===== config.mk =====
export PLATFORM = ihp-sg13g2
export DESIGN_NAME = chunked_add_sub
export DESIGN_NICKNAME = d
export VERILOG_FILES = /design/src/rtl/chunked_add_sub.sv
export SDC_FILE = /design/constraint.sdc
export NUM_CORES = 1
export LEC_CHECK = 0
export BUFFER_PORTS_ARGS = -buffer_cell sg13g2_buf_2
export CAP_MARGIN = 15
export CORE_MARGIN = 22
export CORE_UTILIZATION = 30
export CTS_CLUSTER_DIAMETER = 50
export CTS_CLUSTER_SIZE = 4
export DETAILED_ROUTE_END_ITERATION = 8
export GPL_ROUTABILITY_DRIVEN = 1
export SYNTH_ARGS = -nofsm -noshare
export SYNTH_HDL_FRONTEND = slang
export SYNTH_SLANG_ARGS = --single-unit

===== constraint.sdc =====
create_clock -name clk -period 3.59 [get_ports clk]
set_input_delay 1.077 -clock clk [delete_from_list [all_inputs] [get_ports clk]]
set_output_delay 1.077 -clock clk [all_outputs]
set_load 0.05 [all_outputs]

===== src/rtl/chunked_add_sub.sv =====
// Multi-cycle WIDTH-bit adder/subtractor: resolves CHUNK bits per clock through a
// ripple chain of full-add cells, LSB chunk first, with the inter-chunk carry held in a register.
module chunked_add_sub #(
    parameter int WIDTH = 8,
    parameter int CHUNK = 2,
    localparam int NCHUNK = (CHUNK > 0) ? (WIDTH / CHUNK) : 1
) (
    input  logic             clk,
    input  logic             rst,
    input  logic             start,
    input  logic [WIDTH-1:0] A,
    input  logic [WIDTH-1:0] B,
    input  logic             cin,
    input  logic             sub,
    output logic             busy,
    output logic             done,
    output logic [WIDTH-1:0] sum,
    output logic             cout,
    output logic             ovf,
    output logic [1:0]       dbg_state
);

    localparam int KW = (NCHUNK > 1) ? $clog2(NCHUNK) : 1;

    generate
        if (WIDTH < 1 || CHUNK < 1 || CHUNK > WIDTH || (WIDTH % CHUNK) != 0) begin : g_bad_params
            $error("chunked_add_sub: WIDTH must be a positive multiple of CHUNK");
        end
    endgenerate

    typedef enum logic [1:0] {
        IDLE = 2'd0,
        RUN  = 2'd1,
        DONE = 2'd2
    } state_t;

    state_t           state;
    logic [WIDTH-1:0] a_reg;
    logic [WIDTH-1:0] b_reg;
    logic [WIDTH-1:0] work;
    logic             carry;
    logic [KW-1:0]    k;

    logic [31:0]      base;
    logic [CHUNK-1:0] a_slice;
    logic [CHUNK-1:0] b_slice;
    logic [CHUNK-1:0] s_slice;
    logic [CHUNK:0]   c_chain;
    logic [WIDTH-1:0] work_next;
    logic             last_chunk;

    // Full-add chain over the current chunk; c_chain[CHUNK-1] is the carry into the chunk's top bit,
    // which on the last chunk is the carry into the MSB needed for overflow.
    always_comb begin
        base       = 32'(k) * 32'(CHUNK);
        a_slice    = a_reg[base +: CHUNK];
        b_slice    = b_reg[base +: CHUNK];
        s_slice    = '0;
        c_chain    = '0;
        c_chain[0] = carry;
        for (int i = 0; i < CHUNK; i++) begin
            s_slice[i]   = a_slice[i] ^ b_slice[i] ^ c_chain[i];
            c_chain[i+1] = (a_slice[i] & b_slice[i]) | (c_chain[i] & (a_slice[i] ^ b_slice[i]));
        end
        work_next              = work;
        work_next[base +: CHUNK] = s_slice;
        last_chunk             = (k == KW'(NCHUNK - 1));
    end

    always_ff @(posedge clk) begin
        if (rst) begin
            state <= IDLE;
            busy  <= 1'b0;
            done  <= 1'b0;
            sum   <= '0;
            cout  <= 1'b0;
            ovf   <= 1'b0;
            k     <= '0;
            carry <= 1'b0;
            a_reg <= '0;
            b_reg <= '0;
            work  <= '0;
        end else begin
            done <= 1'b0;
            case (state)
                IDLE, DONE: begin
                    if (start) begin
                        // Subtraction is A + ~B + 1, so cin has no effect in sub mode.
                        a_reg <= A;
                        b_reg <= sub ? ~B : B;
                        carry <= sub ? 1'b1 : cin;
                        k     <= '0;
                        busy  <= 1'b1;
                        state <= RUN;
                    end else begin
                        busy  <= 1'b0;
                        state <= IDLE;
                    end
                end
                RUN: begin
                    work  <= work_next;
                    carry <= c_chain[CHUNK];
                    if (last_chunk) begin
                        sum   <= work_next;
                        cout  <= c_chain[CHUNK];
                        ovf   <= c_chain[CHUNK-1] ^ c_chain[CHUNK];
                        done  <= 1'b1;
                        busy  <= 1'b0;
                        k     <= '0;
                        state <= DONE;
                    end else begin
                        k <= k + 1'b1;
                    end
                end
                default: begin
                    busy  <= 1'b0;
                    state <= IDLE;
                end
            endcase
        end
    end

    assign dbg_state = state;

endmodule


==> results of run 1 <==
[final cells by class]
class	count	share of cell area, %
clock buffers	9	3.06
repair buffers	49	9.77
inverters	6	0.764
multi-input cells	151	36.1
flip-flops and latches	38	43.6
tie cells	38	6.45
clock inverters	2	0.255
[worst min path at each step]
stage | startpoint | endpoint | slack (ns)
final | sum[0]$_SDFFE_PP0P_ | sum[0]$_SDFFE_PP0P_ | 0.30
after global routing | work[0]$_SDFFE_PP0P_ | sum[0]$_SDFFE_PP0P_ | 0.32
after CTS | sum[0]$_SDFFE_PP0P_ | sum[0]$_SDFFE_PP0P_ | 0.30
after detailed placement | work[2]$_SDFFE_PP0P_ | sum[2]$_SDFFE_PP0P_ | 0.29
after global placement | work[2]$_SDFFE_PP0P_ | sum[2]$_SDFFE_PP0P_ | 0.28
after floorplan | work[0]$_SDFFE_PP0P_ | sum[0]$_SDFFE_PP0P_ | 0.27
[per-layer routing]
layer / GRT usage [%] / up-vias / share of wire, %
Metal3: 6.23 / 33 / 44
Metal4: 0 / 0 / 2.3
Metal2: 10.1 / 688 / 53
Metal1: - / 885 / -
Metal5: 0 / - / 0
[power groups by stage]
stage	registers, mW	clock network, mW	logic [mW]
3_3_place_gp	0.608	0	0.0835
6_report	0.601	0.192	0.0860
2_1_floorplan	0.607	0	0.0660
5_1_grt	0.602	0.219	0.0947
4_1_cts	0.601	0.201	0.0856
3_5_place_dp	0.608	0	0.0852
[stage by stage]
stage / power [mW] / cell area, µm² / setup slack (ns) / hold WS [ns] / instances
final: 0.879 / 4270 / 1.88 / 0.296 / 293
after global routing: 0.915 / 4270 / 1.80 / 0.316 / 293
after CTS: 0.887 / 4270 / 1.88 / 0.302 / 293
after detailed placement: 0.693 / 4130 / 1.66 / 0.288 / 282
after global placement: 0.691 / 4130 / 1.71 / 0.284 / 282
after floorplan: 0.673 / 3890 / 1.85 / 0.273 / 248
[worst reg2reg max path: stages, from the launching register on]
cell	delay (ns)
dfrbpq_1	0.32
mux4_1	0.37
o21ai_1	0.26
nand4_1	0.19
nand3_1	0.06
[logic make-up (layout without fill, tap and decap cells)]
kind of cell	count (synthesis)	after routing
xor+xnor	12	12
compound gates	33	33
other cells	1	38
mux	4	4
buf+inv	21	66
flops	38	38
simple gates	102	102
[Yosys cell counts]
master | instances | area share [%]
nand2_1 | 30 | 6.0
or2_1 | 5 | 1.3
nor2_2 | 1 | 0.30
mux4_1 | 4 | 4.2
and4_1 | 1 | 0.40
inv_1 | 6 | 0.90
a22oi_1 | 2 | 0.60
buf_16 | 1 | 1.3
buf_2 | 2 | 0.50
tiehi | 1 | 0.20
nand2b_1 | 4 | 1.0
buf_1 | 9 | 1.8
a21oi_1 | 19 | 4.8
xnor2_1 | 2 | 0.80
a21o_1 | 3 | 1.1
a221oi_1 | 2 | 0.80
nor2_1 | 21 | 4.2
nand4_1 | 8 | 2.4
nor2b_1 | 3 | 0.75
or2_2 | 1 | 0.30
nor4_1 | 4 | 1.2
nor3_1 | 8 | 2.0
buf_4 | 3 | 1.2
nand3b_1 | 8 | 2.8
o21ai_1 | 7 | 1.8
xor2_1 | 10 | 4.0
nand3_1 | 8 | 2.0
dfrbpq_1 | 38 | 51
==> summary.md, run 1 <==
| Metric | Value |
|---|---|
| Simple-Gate Fraction of Synth Area | `about a quarter` |
| Cells after Synth | `about 210` |
| Critical Path AT | `between 1.5 and 2 ns` |
| Logic gate share of total power | `around 9.8%` |
| PortBufs | `34` |
| Clock-pin slew on the worst setup and hold paths | `around 0.040 ns` |
| Final net count | `314` |
| Register bit total from synthesis | `38` |
| Tap Count | `0` |
| Final worst-path cycle share | `between 40% and 50%` |
| Max-fanout violation count | `0` |
| Core area | `11600 µm²` |
| Skew-Pair Late Insertion Delay | `between 0.2 and 0.25 ns` |
| Utilization after layout | `between 30% and 40%` |
| # fillers | `between 700 and 800` |
| Max_cap viols | `0` |
| Area of the multi-input gates | `about 1500 µm²` |
| Sw power | `about 160 µW` |
| Share of layout cells above drive strength 1 | `15.4%` |
| Initial core utilization | `31.2%` |
| Multiplexer area fraction after synthesis | `around 4.2%` |
| Clk pwr share | `a little over a fifth` |
| Mapped Area | `3620 µm²` |
| Fin crit period | `1.71 ns` |
| CP top delay family | `simple AND/OR/NAND/NOR gates` |
| Nature of the critical path endpoint | `flop` |
| Gr usage total | `between 3 and 4%` |
| Launching point of the worst reg2reg path | `k[0]$_SDFFE_PP0P_` |
| Static Leak | `about 470 nW` |
| Max-slew violations | `0` |
| Reg2reg path depth | `4` |
| Post-CTS sizing | `0` |
| H-tree Lvls | `3` |
| Final WL | `6530 µm` |
| Largest stage delay on the critical path | `approximately 0.26 ns` |
| Die width | `approximately 150 µm` |
| Worst path cell trace | `buf_2 -> buf_1 -> nor4_1 -> nand4_1 -> nand3_1` |
| Pin count of the biggest net entering global routing | `9` |
| Start point of the critical path | `rst` |
| Max Freq | `0.585 GHz` |
| GPL Wtd Cong | `approximately 0.50` |
| CP required | `around 3.7 ns` |
| First-pass GRT wire length | `10400 µm` |
| CTS max path bufs | `2` |
| Die H | `approximately 150 µm` |
| Vias | `1606` |
| Global route overflow | `0` |
| Yosys Warn Count | `1` |
| Routed len/inst | `between 20 and 25 µm` |
| Maximum VDD drop | `approximately 1.5 mV` |
| Register area | `approximately 1900 µm²` |
| DR WL Metal3 | `2880 µm` |
| Sequential share of power | `around two thirds` |
| Main combinational cell family by area after synthesis | `simple AND/OR/NAND/NOR gates` |
| Vias in the first global route | `roughly 1700` |
| Root Driver | `buf_4` |
| Slew @ Worst Pin | `0.276 ns` |
| Slowest cell on crit path | `nor4_1` |
| Vias per cell | `5.48` |
| P per Cell Area | `approximately 200 nW/µm²` |
| Cts bufs inserted | `9` |
| XOR/XNOR share of the synthesized area | `approximately 4.8%` |
| Hold Path Depth | `2` |
| Hold WC Path Type | `flop to flop` |
| Post-DP HPWL | `5100 µm` |
| Most frequent cells in the layout | `dfrbpq_1 (38), tiehi (38), buf_2 (34)` |
| Metal4 wire len | `between 150 and 200 µm` |
| Internal | `722 µW` |
| Sequential element share of the synthesized area | `around half` |
| RSZ-0062 raised after global routing | `false` |
| Row count | `28` |
| Area Growth Syn to Fin | `18.1%` |
| Number of remaining DRC errors | `0` |
| Initial DRC count | `48` |
| Post-synthesis compound-gate area fraction | `~9%` |
| Critical Path Stages | `5` |
| Relative slew slack | `between 80% and 90%` |
| Final Hold Viols | `0` |
| CP startpoint kind | `input pin` |
| WP buf/inv | `2` |
| Final setup viols | `0` |
| Initial antenna violation count | `0` |
| R2r endpoint | `sum[7]$_SDFFE_PP0P_` |
| N_diodes | `0` |
| # IOs | `35` |
| Routed length on Metal2 | `3490 µm` |
| Sw frac | `17.8%` |
| Crit path kind | `input pin to flop` |
| Fin Setup TNS | `0 ns` |
| Crit Path Max Fanout | `8` |
| CTS tree | `built` |
| ANT nets after route | `0` |
| Hold_buf cts | `0` |
| DR pass1 iterations | `4` |
| Syn Area/Cell | `roughly 17 µm²` |
| Outcome | `complete, no violations` |
| Post-Route Skew | `between 0.003 and 0.004 ns` |
| Setup bufs post-CTS | `0` |
| Die ar. | `around 24000 µm²` |
| End of the critical path | `work[1]$_SDFFE_PP0P_` |
| Sink Count | `38` |
| Netlist cell types | `28` |
| R2r setup slk | `between 2 and 2.5 ns` |
(Power assumes the default switching activity.)
==> inputs of run 2 (changes only) <==
==> constraint.sdc (replaced) <==
create_clock -name clk -period 1.5 [get_ports clk]
set_input_delay 0.45 -clock clk [delete_from_list [all_inputs] [get_ports clk]]
set_output_delay 0.45 -clock clk [all_outputs]
set_load 0.05 [all_outputs]
==> run 2 against run 1 <==
Effect of this change: critical path depth shrank 1; routed wire length grew 1.2%; sequential power grew 140%; largest power group unchanged; cell area increased by 0.21%.
==> summary.md, run 2 (synthesis results as in run 1) <==
| Metric | Value |
|---|---|
| Core area | `between 10000 and 15000 µm²` |
| Sink Count | `38` |
| Max-fanout violation count | `0` |
| Setup bufs post-CTS | `0` |
| CTS max path bufs | `2` |
| Row count | `28` |
| Cts bufs inserted | `9` |
| Tot Pwr | `2.10 mW` |
| Sequential share of power | `approximately 69%` |
| CP required | `between 1.5 and 2 ns` |
| Critical Path AT | `1.39 ns` |
| Post-DP HPWL | `between 5000 and 6000 µm` |
| Tap Count | `0` |
| Slew @ Worst Pin | `0.312 ns` |
| Post-CTS sizing | `0` |
| Pin count of the biggest net entering global routing | `9` |
| Initial core utilization | `31.2%` |
| Logic gate share of total power | `under 10%` |
| Max-slew violations | `0` |
| DR pass1 iterations | `4` |
| CTS tree | `built` |
| Gr usage total | `4.05%` |
| Max Freq | `~0.76 GHz` |
| Most frequent cells in the layout | `dfrbpq_1 (38), tiehi (38), buf_2 (35)` |
| Final WL | `6610 µm` |
| Clk pwr share | `around 22%` |
| Hold_buf cts | `0` |
| DR WL Metal3 | `around 2800 µm` |
| Maximum VDD drop | `approximately 5.0 mV` |
| Cell Count, Final, Fillers Out | `just under 300` |
| Nature of the critical path endpoint | `flop` |
| Die width | `approximately 150 µm` |
| Metal4 wire len | `about 79 µm` |
| Worst path cell trace | `mux4_1 -> a21o_1 -> and4_1 -> nor4_1` |
| Post-Route Skew | `around 0.0075 ns` |
| Largest stage delay on the critical path | `~0.35 ns` |
| Relative slew slack | `between 80% and 90%` |
| Skew-Pair Late Insertion Delay | `between 0.2 and 0.25 ns` |
| Outcome | `complete, no violations` |
| Crit path kind | `flop to flop` |
| WP buf/inv | `0` |
| Global route overflow | `0` |
| Root Driver | `buf_4` |
| Share of layout cells above drive strength 1 | `about 16%` |
| Reg2reg path depth | `4` |
| RSZ-0062 raised after global routing | `false` |
| Hold Path Depth | `2` |
| GPL Wtd Cong | `around 0.50` |
| Initial antenna violation count | `0` |
| Critical Path Stages | `4` |
| Die H | `between 150 and 200 µm` |
| Final Hold Viols | `0` |
| Routed length on Metal2 | `about 3700 µm` |
| Fin Setup TNS | `0 ns` |
| Placed instance count | `about 280` |
| Initial DRC count | `46` |
| First-pass GRT wire length | `~10000 µm` |
| Internal | `about 1.7 mW` |
| Static Leak | `between 400 and 500 nW` |
| Final worst-path cycle share | `87.7%` |
| N_diodes | `0` |
| Hold WC Path Type | `flop to flop` |
| Fin crit period | `about 1.3 ns` |
| H-tree Lvls | `3` |
| CP startpoint kind | `flop` |
| # IOs | `35` |
| PortBufs | `34` |
| Routed len/inst | `22.5 µm` |
| Crit Path Max Fanout | `7` |
| Area Growth Syn to Fin | `18.4%` |
| CP top delay family | `multiplexers` |
| Vias per cell | `5.34` |
| ANT nets after route | `0` |
| Vias | `about 1600` |
| Number of remaining DRC errors | `0` |
| Final net count | `between 300 and 400` |
| Max_cap viols | `0` |
| Final setup viols | `0` |
| Clock-pin slew on the worst setup and hold paths | `0.05 ns` |
| Sw frac | `roughly 18%` |
| Sw power | `around 370 µW` |
| Slowest cell on crit path | `mux4_1` |
| Vias in the first global route | `1700` |
| Die ar. | `between 20000 and 25000 µm²` |
| P per Cell Area | `about 490 nW/µm²` |
[run 2: cell types whose count changed in the layout (fill, tap and decap cells not counted)]
| cell | previous run | this run |
|---|---|---|
| buf_2 | 34 | 35 |
[run 2: worst paths after layout]
path	start	end	slack (ns)
max reg2reg	k[0]$_SDFFE_PP0P_	ovf$_SDFFE_PP0P_	0.18
max	k[0]$_SDFFE_PP0P_	ovf$_SDFFE_PP0P_	0.18
min reg2reg	sum[2]$_SDFFE_PP0P_	sum[2]$_SDFFE_PP0P_	0.30
min	sum[2]$_SDFFE_PP0P_	sum[2]$_SDFFE_PP0P_	0.30
[run 2: through the flow]
stage,area (µm²),util (%),worst slack [ns],hold WS (ns)
2_1_floorplan,3890,-,0.344,0.273
3_3_place_gp,4140,35.7,0.207,0.283
3_5_place_dp,4140,35.7,0.194,0.287
4_1_cts,4280,37.0,0.172,0.298
5_1_grt,4280,37.0,0.105,0.305
6_report,4280,37.0,0.184,0.297
[run 2: worst register-to-register path, stage delays in order, from the launching register on]
cell and delay (ns):
dfrbpq_1 0.31, mux4_1 0.35, a21o_1 0.21, and4_1 0.13
nor4_1 0.15
[run 2: area by class of cell]
cell class,count,area (µm²)
tie cells,38,276
flip-flops and latches,38,1860
inverters,6,32.7
fillers,770,7300
clock inverters,2,10.9
clock buffers,9,131
repair buffers,50,426
multi-input cells,151,1540
[run 2: routing by layer]
metal	vias to the layer above	track usage (%)	part of all wire [%]
Metal5	-	0	0
Metal4	0	0	1.2
Metal3	17	6.24	42
Metal2	662	10.5	57
Metal1	890	-	-
[run 2: power by group through the flow]
stage          combinational (mW)  clock, mW  sequential (mW)
2_1_floorplan               0.158          0             1.45
6_report                    0.205      0.453             1.44
3_5_place_dp                0.205          0             1.46
3_3_place_gp                0.201          0             1.46
5_1_grt                     0.228      0.509             1.44
4_1_cts                     0.206      0.474             1.44
==> inputs of run 3 (changes only) <==
--- a/config.mk
+++ b/config.mk
@@ -7,12 +7,15 @@
 export LEC_CHECK = 0
 export BUFFER_PORTS_ARGS = -buffer_cell sg13g2_buf_2
 export CAP_MARGIN = 15
+export CELL_PAD_IN_SITES_DETAIL_PLACEMENT = 0
+export CELL_PAD_IN_SITES_GLOBAL_PLACEMENT = 1
 export CORE_MARGIN = 22
 export CORE_UTILIZATION = 30
 export CTS_CLUSTER_DIAMETER = 50
 export CTS_CLUSTER_SIZE = 4
 export DETAILED_ROUTE_END_ITERATION = 8
 export GPL_ROUTABILITY_DRIVEN = 1
+export PLACE_DENSITY_LB_ADDON = 0.1
 export SYNTH_ARGS = -nofsm -noshare
 export SYNTH_HDL_FRONTEND = slang
 export SYNTH_SLANG_ARGS = --single-unit
==> run 3 against run 2 <==
Effect of this change: power grew 0.20%; count of clock-buffer cells in the layout unchanged; global-route usage up 0.13 points; critical endpoint unchanged; clock skew fell by 0.0060 ns; first-iteration DRC count is 2.2% higher; clock power about the same; cell area is essentially flat; via count decreased by 0.70%; die area did not move; register-to-register slack better by 0.03 ns; sequential share of layout area about the same.
==> summary.md, run 3 (synthesis results as in run 1) <==
| Metric | Value |
|---|---|
| Outcome | `complete, no violations` |
| PortBufs | `34` |
| Final net count | `approximately 320` |
| RSZ-0062 raised after global routing | `false` |
| # IOs | `35` |
| Tap Count | `0` |
| P per Cell Area | `just under 500 nW/µm²` |
| Hold slack | `~0.30 ns` |
| Final WL | `about 6600 µm` |
| Vias per cell | `approximately 5.3` |
| Nature of the critical path endpoint | `flop` |
| Die H | `154 µm` |
| Fin crit period | `about 1.3 ns` |
| Initial DRC count | `47` |
| GPL Wtd Cong | `a little under 0.5` |
| R2r endpoint | `ovf$_SDFFE_PP0P_` |
| Core area | `between 10000 and 15000 µm²` |
| Post-Route Skew | `0.00150 ns` |
| CP startpoint kind | `flop` |
| Final worst-path cycle share | `a little under nine tenths` |
| Hold_buf cts | `0` |
| Final setup viols | `0` |
| Post-CTS sizing | `0` |
| Pin count of the biggest net entering global routing | `9` |
| ANT nets after route | `0` |
| H-tree Lvls | `3` |
| Sw frac | `between 10% and 20%` |
| CP required | `roughly 1.6 ns` |
| Number of remaining DRC errors | `0` |
| Cts bufs inserted | `9` |
| Sink Count | `38` |
| Skew-Pair Late Insertion Delay | `0.23 ns` |
| Final Hold Viols | `0` |
| Most frequent cells in the layout | `dfrbpq_1 (38), tiehi (38), buf_2 (37)` |
| Slew @ Worst Pin | `approximately 0.34 ns` |
| Clk pwr share | `21.7%` |
| Sequential share of power | `68.4%` |
| Sw power | `roughly 370 µW` |
| Max-slew violations | `0` |
| Post-DP HPWL | `slightly above 5000 µm` |
| Row count | `28` |
| Vias | `approximately 1600` |
| Launching point of the worst reg2reg path | `k[0]$_SDFFE_PP0P_` |
| Internal | `1.73 mW` |
| Maximum VDD drop | `~5.6 mV` |
| Setup bufs post-CTS | `0` |
| Hold path start | `work[2]$_SDFFE_PP0P_` |
| First-pass GRT wire length | `10800 µm` |
| Vias in the first global route | `~1800` |
| End of the critical path | `ovf$_SDFFE_PP0P_` |
| Initial core utilization | `between 30% and 40%` |
| Routed len/inst | `between 20 and 25 µm` |
| # fillers | `773` |
| DR pass1 iterations | `4` |
| Die width | `154 µm` |
| Die ar. | `23700 µm²` |
| Reg2reg path depth | `4` |
| Root Driver | `buf_4` |
| Area Growth Syn to Fin | `18.5%` |
| Max_cap viols | `0` |
| Start point of the critical path | `k[0]$_SDFFE_PP0P_` |
| CTS tree | `built` |
| Initial antenna violation count | `0` |
| Crit path kind | `flop to flop` |
| CTS max path bufs | `2` |
| Max-fanout violation count | `0` |
| Clock-pin slew on the worst setup and hold paths | `about 0.040 ns` |
| R2r setup slk | `around 0.21 ns` |
| Hold WC Path Type | `flop to flop` |
| Crit Path Max Fanout | `7` |
| Relative slew slack | `a little under 90%` |
| Critical Path AT | `around 1.4 ns` |
| Static Leak | `roughly 460 nW` |
| Share of layout cells above drive strength 1 | `between 10% and 20%` |
| Max Freq | `0.776 GHz` |
| Pre-CTS setup slack | `0.169 ns` |
| Fin Setup TNS | `0 ns` |
| Global route overflow | `0` |
| Setup ws final | `about 0.21 ns` |
| N_diodes | `0` |
| Logic gate share of total power | `roughly a tenth` |
| Gr usage total | `under 10%` |
[run 3: final cells by class]
type,instances,area [µm²],area share (%)
repair buffers,50,430,10.0
tie cells,38,276,6.44
clock buffers,9,131,3.05
inverters,6,32.7,0.762
clock inverters,2,10.9,0.254
flip-flops and latches,38,1860,43.4
multi-input cells,151,1540,36.0
[run 3: per-layer routing]
metal / vias up / track usage, % / wire [µm]
Metal4: 0 / 0 / 11
Metal1: 891 / - / -
Metal2: 663 / 10.6 / 3770
Metal5: - / 0 / 0
Metal3: 4 / 6.60 / 2870
[run 3: how the worst min path moves through the flow]
stage                           end  slack (ns)  depth (start not counted)
5_1_grt         sum[5]$_SDFFE_PP0P_        0.31                          2
2_1_floorplan   sum[0]$_SDFFE_PP0P_        0.27                          2
3_3_place_gp    sum[5]$_SDFFE_PP0P_        0.28                          2
3_5_place_dp    sum[2]$_SDFFE_PP0P_        0.29                          2
4_1_cts        work[2]$_SDFFE_PP0P_        0.30                          2
6_report       work[2]$_SDFFE_PP0P_        0.30                          2
[run 3: critical path, stage by stage, from the launching register on]
cell	delay [ns]
dfrbpq_1	0.31
mux4_1	0.37
a21o_1	0.22
a221oi_1	0.19
nor4_1	0.08
[run 3: through the flow]
step	std cells	instance area, µm²	util [%]	power [mW]
finish	294	4290	37.0	2.10
global route	294	4290	37.0	2.20
CTS	294	4290	37.0	2.13
detailed placement	283	4140	35.8	1.67
global placement	283	4140	35.8	1.66
floorplan	248	3890	-	1.61
[run 3: power by group through the flow]
stage	sequential, mW	combinational [mW]	clock [mW]
after floorplan	1.45	0.158	0
after global placement	1.46	0.208	0
after detailed placement	1.46	0.209	0
after CTS	1.44	0.209	0.483
after global routing	1.44	0.233	0.527
final	1.44	0.207	0.456
